**config.mk**
```make
export PLATFORM = ihp-sg13g2
export DESIGN_NAME = fetch_unit_flat
export DESIGN_NICKNAME = d
export VERILOG_FILES = /design/src/rtl/fetch_unit_pkg.sv /design/src/rtl/fetch_unit_if.sv /design/src/rtl/fetch_queue.sv /design/src/rtl/fetch_unit.sv /design/src/flat_wrapper.sv
export SDC_FILE = /design/constraint.sdc
export NUM_CORES = 1
export LEC_CHECK = 0
export ABC_AREA = 1
export ABC_CLOCK_PERIOD_IN_PS = 3200
export BUFFER_PORTS_ARGS = -buffer_cell sg13g2_buf_1
export CORE_MARGIN = 20
export CORE_UTILIZATION = 40
export CTS_CLUSTER_SIZE = 4
export DETAILED_ROUTE_END_ITERATION = 10
export HOLD_SLACK_MARGIN = 0.03
export SLEW_MARGIN = 20
export SYNTH_ARGS = -nofsm -noshare
export SYNTH_HDL_FRONTEND = slang
export SYNTH_SLANG_ARGS = --single-unit
export TNS_END_PERCENT = 100
```
**constraint.sdc**
```tcl
create_clock -name clock -period 3.2 [get_ports clock]
set_input_delay 0.16 -clock clock [delete_from_list [all_inputs] [get_ports clock]]
set_output_delay 0.16 -clock clock [all_outputs]
set_load 0.01 [all_outputs]
```
**src/rtl/fetch_unit_pkg.sv**
```systemverilog
// Shared types and constants for the instruction fetch unit.
// Holds the FSM state encoding, queue entry layout and the PC alignment helper.
package fetch_unit_pkg;

   localparam int unsigned INSTR_W = 32;
   localparam int unsigned ADDR_W  = 64;
   localparam int unsigned PC_STEP = 4;
   localparam int unsigned CNT_W   = 2;

   typedef enum logic [1:0] {
      IDLE  = 2'd0,
      WAIT  = 2'd1,
      DRAIN = 2'd2
   } state_t;

   typedef struct packed {
      logic [INSTR_W-1:0] instr;
      logic [ADDR_W-1:0]  pc;
   } fetch_entry_t;

   // Clear the byte offset so redirects always land on a word boundary.
   function automatic logic [ADDR_W-1:0] align_word(input logic [ADDR_W-1:0] addr);
      return addr & ~ADDR_W'(PC_STEP - 1);
   endfunction

endpackage

```
**src/rtl/fetch_unit_if.sv**
```systemverilog
// Cache, decoder and redirect signals of the fetch unit grouped in one bundle.
// master is the fetch unit side, slave is the cache/decoder/execute side.
interface fetch_unit_if;
   import fetch_unit_pkg::*;

   logic               imemReq;
   logic [ADDR_W-1:0]  imemAddr;
   logic               imemValid;
   logic [INSTR_W-1:0] imemData;
   logic               instrValid;
   logic               instrReady;
   logic [INSTR_W-1:0] instruction;
   logic [ADDR_W-1:0]  instrPC;
   logic               branchTaken;
   logic [ADDR_W-1:0]  branchTarget;

   modport master (
      output imemReq, imemAddr, instrValid, instruction, instrPC,
      input  imemValid, imemData, instrReady, branchTaken, branchTarget
   );

   modport slave (
      input  imemReq, imemAddr, instrValid, instruction, instrPC,
      output imemValid, imemData, instrReady, branchTaken, branchTarget
   );

endinterface

```
**src/rtl/fetch_queue.sv**
```systemverilog
// Two-entry shift FIFO for fetched instructions; slot0 is always the head.
// Flush wins over push and pop; pop happens before push in the same cycle.
module fetch_queue
   import fetch_unit_pkg::*;
#(
   parameter int unsigned DEPTH = 2
) (
   input  logic             clock,
   input  logic             resetN,
   input  logic             push,
   input  fetch_entry_t     push_entry,
   input  logic             pop,
   input  logic             flush,
   output fetch_entry_t     head,
   output logic             valid,
   output logic [CNT_W-1:0] count
);

   fetch_entry_t     slot0_q, slot0_d;
   fetch_entry_t     slot1_q, slot1_d;
   logic [CNT_W-1:0] count_q, count_d;
   logic             valid_q, valid_d;
   logic             do_pop;
   logic             do_push;

   // Next-state: shift on pop, then append at the first free slot.
   always_comb begin
      slot0_d = slot0_q;
      slot1_d = slot1_q;
      count_d = count_q;
      do_pop  = pop && (count_q != '0);
      do_push = 1'b0;
      if (flush) begin
         count_d = '0;
      end else begin
         if (do_pop) begin
            slot0_d = slot1_q;
            count_d = count_q - CNT_W'(1);
         end
         do_push = push && (count_d < CNT_W'(DEPTH));
         if (do_push) begin
            if (count_d == '0) begin
               slot0_d = push_entry;
            end else begin
               slot1_d = push_entry;
            end
            count_d = count_d + CNT_W'(1);
         end
      end
      valid_d = (count_d != '0);
   end

   always_ff @(posedge clock or negedge resetN) begin
      if (!resetN) begin
         slot0_q <= '0;
         slot1_q <= '0;
         count_q <= '0;
         valid_q <= 1'b0;
      end else begin
         slot0_q <= slot0_d;
         slot1_q <= slot1_d;
         count_q <= count_d;
         valid_q <= valid_d;
      end
   end

   assign head  = slot0_q;
   assign valid = valid_q;
   assign count = count_q;

endmodule

```
**src/rtl/fetch_unit.sv**
```systemverilog
// Instruction fetch unit: one outstanding cache request, PC sequencing and
// branch redirect, feeding a two-entry instruction queue toward the decoder.
module fetch_unit
   import fetch_unit_pkg::*;
#(
   parameter logic [ADDR_W-1:0] RESET_PC = 64'h0,
   parameter int unsigned       QDEPTH   = 2
) (
   input logic           clock,
   input logic           resetN,
   fetch_unit_if.master  bus
);

   state_t            state_q, state_d;
   logic [ADDR_W-1:0] pc_q, pc_d;
   logic [ADDR_W-1:0] addr_q, addr_d;
   logic              req_q, req_d;

   logic              q_push;
   logic              q_pop;
   logic              q_flush;
   fetch_entry_t      q_entry;
   fetch_entry_t      q_head;
   logic              q_valid;
   logic [CNT_W-1:0]  q_count;

   // Next-state, PC update and queue control.
   always_comb begin
      state_d       = state_q;
      pc_d          = pc_q;
      addr_d        = addr_q;
      q_push        = 1'b0;
      q_flush       = bus.branchTaken;
      q_pop         = bus.instrReady && q_valid && !bus.branchTaken;
      q_entry.instr = bus.imemData;
      q_entry.pc    = addr_q;

      if (bus.branchTaken) begin
         pc_d = align_word(bus.branchTarget);
      end

      unique case (state_q)
         IDLE: begin
            // Issue only when the response is guaranteed a free slot.
            if (!bus.branchTaken && (q_count < CNT_W'(QDEPTH))) begin
               state_d = WAIT;
               addr_d  = pc_q;
               pc_d    = pc_q + ADDR_W'(PC_STEP);
            end
         end
         WAIT: begin
            if (bus.branchTaken) begin
               state_d = bus.imemValid ? IDLE : DRAIN;
            end else if (bus.imemValid) begin
               q_push  = 1'b1;
               state_d = IDLE;
            end
         end
         DRAIN: begin
            // The stale response is swallowed; redirects only move the PC.
            if (bus.imemValid) begin
               state_d = IDLE;
            end
         end
         default: begin
            state_d = IDLE;
         end
      endcase

      req_d = (state_d != IDLE);
   end

   always_ff @(posedge clock or negedge resetN) begin
      if (!resetN) begin
         state_q <= IDLE;
         pc_q    <= RESET_PC;
         addr_q  <= '0;
         req_q   <= 1'b0;
      end else begin
         state_q <= state_d;
         pc_q    <= pc_d;
         addr_q  <= addr_d;
         req_q   <= req_d;
      end
   end

   fetch_queue #(
      .DEPTH (QDEPTH)
   ) u_queue (
      .clock      (clock),
      .resetN     (resetN),
      .push       (q_push),
      .push_entry (q_entry),
      .pop        (q_pop),
      .flush      (q_flush),
      .head       (q_head),
      .valid      (q_valid),
      .count      (q_count)
   );

   assign bus.imemReq     = req_q;
   assign bus.imemAddr    = addr_q;
   assign bus.instrValid  = q_valid;
   assign bus.instruction = q_head.instr;
   assign bus.instrPC     = q_head.pc;

endmodule

```
**src/flat_wrapper.sv**
```systemverilog
// flat-port wrapper written by rule: the top's interface ports become plain ports
module fetch_unit_flat import fetch_unit_pkg::*;
#(
   parameter logic [ADDR_W-1:0] RESET_PC = 64'h0,
   parameter int unsigned       QDEPTH   = 2
)
  (clock, resetN, bus_imemReq, bus_imemAddr, bus_instrValid, bus_instruction, bus_instrPC, bus_imemValid, bus_imemData, bus_instrReady, bus_branchTaken, bus_branchTarget);
  fetch_unit_if bus_i ();
  input logic clock;
  input logic resetN;
  output wire logic [$bits(bus_i.imemReq)-1:0] bus_imemReq;
  output wire logic [$bits(bus_i.imemAddr)-1:0] bus_imemAddr;
  output wire logic [$bits(bus_i.instrValid)-1:0] bus_instrValid;
  output wire logic [$bits(bus_i.instruction)-1:0] bus_instruction;
  output wire logic [$bits(bus_i.instrPC)-1:0] bus_instrPC;
  input wire logic [$bits(bus_i.imemValid)-1:0] bus_imemValid;
  input wire logic [$bits(bus_i.imemData)-1:0] bus_imemData;
  input wire logic [$bits(bus_i.instrReady)-1:0] bus_instrReady;
  input wire logic [$bits(bus_i.branchTaken)-1:0] bus_branchTaken;
  input wire logic [$bits(bus_i.branchTarget)-1:0] bus_branchTarget;
  assign bus_imemReq = bus_i.imemReq;
  assign bus_imemAddr = bus_i.imemAddr;
  assign bus_instrValid = bus_i.instrValid;
  assign bus_instruction = bus_i.instruction;
  assign bus_instrPC = bus_i.instrPC;
  assign bus_i.imemValid = bus_imemValid;
  assign bus_i.imemData = bus_imemData;
  assign bus_i.instrReady = bus_instrReady;
  assign bus_i.branchTaken = bus_branchTaken;
  assign bus_i.branchTarget = bus_branchTarget;
  fetch_unit #(.RESET_PC(RESET_PC), .QDEPTH(QDEPTH)) u_core (.clock(clock), .resetN(resetN), .bus(bus_i));
endmodule
```
==> results.yml, run 1 <==
run_status:
  status: "complete, but fails checks"
  violations: "fanout limit"
cells_and_area:
  multi_input_comb_area_sq_um: 8630
  fillers: 3560
  antenna_cells: 0
  final_cells: 2295
  nNetsFinal: 2383
  drive_above_1_share: 0.0593
  area_delta_synth_final_pct: 34.3
  regArea_sq_um: 16000
place:
  port-buffer-count: 260
  gp_congestion: 0.523
  dpl.hpwl_microns: 45700
  dp.cells: 2081
sta:
  rsz0062_at_grt: "false"
  fin_setup_tns_ps: 0
  final.setup_skew_ps: 8.20
  setup_viol: 0
  finalCritPeriodShare: 0.918
  hold_ws_ps: 70.0
  tightest_slew_ps: 512
  period_needed_ps: 2940
  drv_fanout: 1
  fmax_mhz: 341
  hold_viol: 0
  slew_headroom: 0.796
  finalMaxSlewViolations: 0
route:
  vias_per_cell: 5.76
  drc: 0
  wl_per_cell_microns: 26.5
  ant_nets: 0
  vias: 13200
  wl_metal3_microns: 27800
  wl_metal2_microns: 31900
  first_iter_violations: 718
  wirelength_microns: 60900
  firstDrtPassIters: 5
  route.metal4.wl_microns: 1120
yosys:
  yosysUniqueCellTypes: 27
  muxShareOfSynthArea: 0.000671
  yosys.area_share.simple: 0.139
  synth_flop_cell: "dfrbpq_1"
  yosysSeqAreaShare: 0.591
  syn_avg_cell_area_sq_um: 15.6
  synth-compound-area-share: 0.177
  ys_warn_count: 1
  synth_xor_area_frac: 0.00161
  synthMostInstantiatedCell: "o21ai_1"
  synth_top_cell_area_share: 0.591
  yosys.area.top_type: "dfrbpq_1"
  ys_top_cells_by_area: "dfrbpq_1, o21ai_1, inv_1"
  synth_cells: 1729
  syn_nets: 1830
  syn-cell-area_sq_um: 27000
  synth_comb_area_leader: "compound AO/OA/AOI/OAI gates"
  yosys-top-cells-count: "o21ai_1, dfrbpq_1, inv_1"
  ys_seq_elements: 326
pwr:
  ir_drop_uv: 5700
  powerDensity_nw_per_um2: 478
  leakagePower_nw: 2210
cts:
  clk_path_buf_depth: 3
  clkTransAtPathRegs_ps: 20
  cts_buffers: 99
  insertion_delay_ps: 410
  cts_htree_levels: 4
  cts_tree: "done"
  root_buffer: "buf_8"
  clock-sinks: 326
floorplanning:
  die_height_microns: 300
  rows: 68
  io_pins: 263
  core_sq_um: 66700
  start_util: 0.405
  die_area_sq_um: 90000
  die_w_microns: 300
  num_tap_cells: 0
critical_path:
  r2r-start: "u_core.pc_q[3]"
  rrSetupSlack_ps: 260
  crit_start: "u_core.pc_q[3]"
  worstPathMaxFanout: 7
  crit_type: "register to register"
  cp.required_ps: 3490
  worstSetupStartpointType: "register"
  cp-end-kind: "register"
  critPathArrivalTime_ps: 3220
global_routing:
  grt_pass1_vias: 13600
  grtUsageTotal: 0.0878
  grt_max_degree: 17
  grt-ovfl-total: 0
  antenna_found_initial: 0
  grt_pass1_wl_microns: 93300
hold_path:
  hold_class: "input pin to register"
  hp-start: "bus_branchTaken"
run:
  max-cap-violations: 0
==> power by group <==
group / internal, W / switching [W] / total [W]
clock network: 0.00508 / 0.00176 / 0.00683
logic: 0.000920 / 0.00146 / 0.00238
registers: 0.00752 / 0.000609 / 0.00813
==> per-layer routing <==
layer   up-vias  GRT usage  share of wire
Metal1     6996          -              -
Metal2     6026      0.212           0.52
Metal3      201      0.144           0.46
Metal4        0    0.00186          0.018
Metal5        -          0              0
==> kinds of logic after synthesis <==
| logic type | count (synthesis) |
|---|---|
| AOI/OAI and AO/OA | 520 |
| and+or+nand+nor | 471 |
| muxes | 1 |
| xor gates and xnor gates | 3 |
| buffers and inverters | 408 |
| DFF | 326 |
==> placed cells by master (no fill, tap or decap), types with 8 or more instances in the layout <==
cell / count
a21oi_1: 115
buf_16: 112
buf_1: 457
nor3_2: 8
nor2_1: 132
inv_1: 299
nand2_1: 206
dfrbpq_1: 326
nand4_1: 9
dlygate4sd3_1: 95
nand3_1: 87
o21ai_1: 372
a22oi_1: 27
==> registers in the layout (all words and copies together), names as in the netlist <==
name	count
u_core.state_q	2
u_core.pc_q	64
u_core.bus.imemAddr	64
u_core.u_queue.count	2
u_core.u_queue.head	96
u_core.u_queue.valid	1
u_core.bus.imemReq	1
u_core.u_queue.slot1_q	96
==> per-stage QoR <==
step	instance area, sq um	util	worst slack (ps)	total power [W]
final	36300	0.544	264	0.0173
after global routing	36300	0.544	22.3	0.0180
after CTS	36300	0.543	118	0.0174
after detailed placement	29600	0.443	133	0.0105
after global placement	29600	0.443	235	0.0104
after floorplan	27000	-	881	0.00928
==> critical path: stages, from the launching register on <==
cell      delay, ps
dfrbpq_1        200
nand2_2          90
nor3_2          110
nand4_1         230
nor3_2          150
nand4_1         140
buf_4           120
nor3_2          130
nand4_1         130
buf_1           140
nor3_2          170
nand4_1         230
nor3_2          240
nand3_1         170
buf_4           120
nor3_2          180
nand3_1         160
nand2b_2         50
nand3_1          60
==> timing repair <==
item                                    CTS  global route
hold buffers                             95             0
setup buffers                             0             5
resized for setup                         0             0
hold endpoints to repair                129             0
endpoints found under the setup margin    0            15
==> final cells by class <==
type                            instances  share of cell area
Sequential cell                       326               0.440
Multi-Input combinational cell        995               0.237
Clock buffer                          113               0.141
Timing Repair Buffer                  560               0.137
Inverter                              300              0.0450
Clock inverter                          1            0.000200
==> path summary, 6_finish.rpt <==
kind	to	depth (start not counted)
max reg2reg	u_core.pc_q[63]	18
min in group asynchronous	u_core.u_queue.head[74]	2
max in group asynchronous	u_core.u_queue.slot1_q[15]	6
max	u_core.pc_q[63]	18
min reg2reg	u_core.pc_q[0]	1
min	u_core.pc_q[12]	3
No activity file was read; power rests on OpenSTA's default activity.
==> inputs of run 2 (changes only) <==
SYNTH_HIERARCHICAL = 1   (was default)
==> results.yml, run 2 <==
pwr:
  leakagePower_nw: 2510
  powerDensity_nw_per_um2: 391
  ir_drop_uv: 12400
critical_path:
  crit_type: "register to register"
  cp-end-kind: "register"
  rrSetupSlack_ps: 290
  worstSetupStartpointType: "register"
  r2r-start: "u_core/pc_q[3]"
  path_cells: "nand3_1, nor3_2, nand4_1, nor3_2, nand4_1, nor3_2, nand4_1, nor3_2, nand4_1, nor2_2, nand3_1, nor2_2, nand2_2, nand3_1, nand3_1"
  cp.required_ps: 3480
  crit_family: "simple AND/OR/NAND/NOR gates"
  r2r-end: "u_core/pc_q[55]"
  slowest_delay_ps: 350
  slowest_stage: "nand4_1"
  worstPathMaxFanout: 5
  worst-path-buf-inv: 0
  critPathArrivalTime_ps: 3190
  reg2reg_depth: 15
  path_depth: 15
route:
  first_iter_violations: 620
  ant_nets: 0
  vias_per_cell: 5.86
  firstDrtPassIters: 4
  wl_per_cell_microns: 27.2
  wirelength_microns: 71300
  wl_metal3_microns: 32500
  vias: 15300
  drc: 0
  wl_metal2_microns: 36900
  route.metal4.wl_microns: 1920
cts:
  cts_buffers: 99
  insertion_delay_ps: 410
  cts_htree_levels: 4
  root_buffer: "buf_8"
  cts_hold_buf: 95
  cts_tree: "done"
  cts_resized: 0
  clock-sinks: 326
  postCtsSetupRepairBufs: 0
  clkTransAtPathRegs_ps: 20
  clk_path_buf_depth: 3
floorplanning:
  die_height_microns: 315
  die_area_sq_um: 99200
  die_w_microns: 315
  rows: 72
  num_tap_cells: 0
  start_util: 0.405
  core_sq_um: 74700
  io_pins: 263
sta:
  slew_headroom: 0.852
  tightest_slew_ps: 371
  fmax_mhz: 344
  rsz0062_at_grt: "false"
  hold_viol: 0
  fin_setup_tns_ps: 0
  final.setup_skew_ps: 9.14
  period_needed_ps: 2910
  finalCritPeriodShare: 0.908
  setup_viol: 0
  finalMaxSlewViolations: 0
  hold_ws_ps: 74.4
  drv_fanout: 1
hold_path:
  hold_end: "u_core/pc_q[48]"
  holdPathStages: 4
  hold_class: "input pin to register"
  hp-start: "bus_branchTarget[48]"
global_routing:
  antenna_found_initial: 0
  grtUsageTotal: 0.0932
  grt_pass1_wl_microns: 109000
  grt_pass1_vias: 15700
  grt-ovfl-total: 0
  grt_max_degree: 17
yosys:
  muxShareOfSynthArea: 0.00300
  yosysUniqueCellTypes: 33
  syn_avg_cell_area_sq_um: 14.8
  synthMostInstantiatedCell: "nand2_1"
  yosysSeqAreaShare: 0.528
  yosys.area_share.simple: 0.356
  syn_nets: 2141
  synth_cells: 2040
  synth_xor_area_frac: 0.00144
  syn-cell-area_sq_um: 30200
  ys_warn_count: 5
  synth_top_cell_area_share: 0.528
  synth_comb_area_leader: "simple AND/OR/NAND/NOR gates"
  synth_flop_cell: "dfrbpq_1"
  ys_top_cells_by_area: "dfrbpq_1, nand2_1, nand3_1"
  yosys.area.top_type: "dfrbpq_1"
  synth-compound-area-share: 0.0401
  yosys-top-cells-count: "nand2_1, dfrbpq_1, nand3_1"
  ys_seq_elements: 326
place:
  port-buffer-count: 260
  gp_congestion: 0.517
  dpl.hpwl_microns: 54800
  dp.cells: 2408
cells_and_area:
  antenna_cells: 0
  area_delta_synth_final_pct: 28.8
  fillers: 4207
  drive_above_1_share: 0.0630
  final_cells: 2617
  nNetsFinal: 2705
  layout_common_cells: "nand2_1, buf_1, dfrbpq_1"
  final_common_cell: "nand2_1"
run:
  max-cap-violations: 0
run_status:
  status: "complete, but fails checks"
  violations: "fanout limit"
==> run 2: changes by cell type in the layout (fill, tap and decap cells not counted), sizes merged, moves of 4 or more <==
cell    before  now
nand2b       9    4
nor2       134   47
nor2b        4  100
nand3       87  285
nand4        9   13
a21oi      115   23
buf        578  615
nand2      207  869
mux2         1    5
inv        301  103
o21ai      372   69
==> run 2: cell families after synthesis <==
group	Yosys count
compound gates	125
mux	5
simple gates	1345
flops	326
buf+inv	236
xor+xnor	3
==> run 2: cell type report <==
type	instances	area (sq um)	share of cell area
Sequential cell	326	16000	0.410
Clock buffer	113	5100	0.131
Inverter	102	564	0.0145
Multi-Input combinational cell	1478	12100	0.311
Timing Repair Buffer	597	5200	0.134
Clock inverter	1	7.26	0.000186
==> run 2: metrics by stage <==
stage	cell area (sq um)	setup WS (ps)	util	power, W
2_1_floorplan	30200	956	-	0.00757
3_3_place_gp	32300	444	0.432	0.00832
3_5_place_dp	32300	393	0.432	0.00835
4_1_cts	39000	393	0.521	0.0153
5_1_grt	39000	35.3	0.521	0.0157
6_report	39000	295	0.521	0.0152
==> run 2: routing by layer <==
layer,global-route usage,part of all wire,vias up
Metal1,-,-,7943
Metal2,0.227,0.52,7108
Metal3,0.151,0.46,286
Metal4,0.00262,0.027,2
Metal5,0,0.00018,-
==> run 2: how the worst max path moves through the flow <==
stage                               from               to  slack [ps]
after global placement    u_core/pc_q[2]  u_core/pc_q[55]         440
after floorplan           u_core/pc_q[2]  u_core/pc_q[55]         960
after global routing      u_core/pc_q[3]  u_core/pc_q[47]          40
after CTS                 u_core/pc_q[3]  u_core/pc_q[55]         390
after detailed placement  u_core/pc_q[4]  u_core/pc_q[55]         390
final                     u_core/pc_q[3]  u_core/pc_q[55]         290
==> run 2: worst register-to-register path, delay by kind of cell, from the launching register on <==
kind | cells | stage delay, ps
DFF | 1 | 190
and+or+nand+nor | 15 | 2600
==> run 2: power by group <==
part | switching, W | internal [W] | total (W)
clock | 0.00176 | 0.00508 | 0.00684
combinational | 0.000869 | 0.000573 | 0.00144
sequential | 0.000472 | 0.00647 | 0.00694
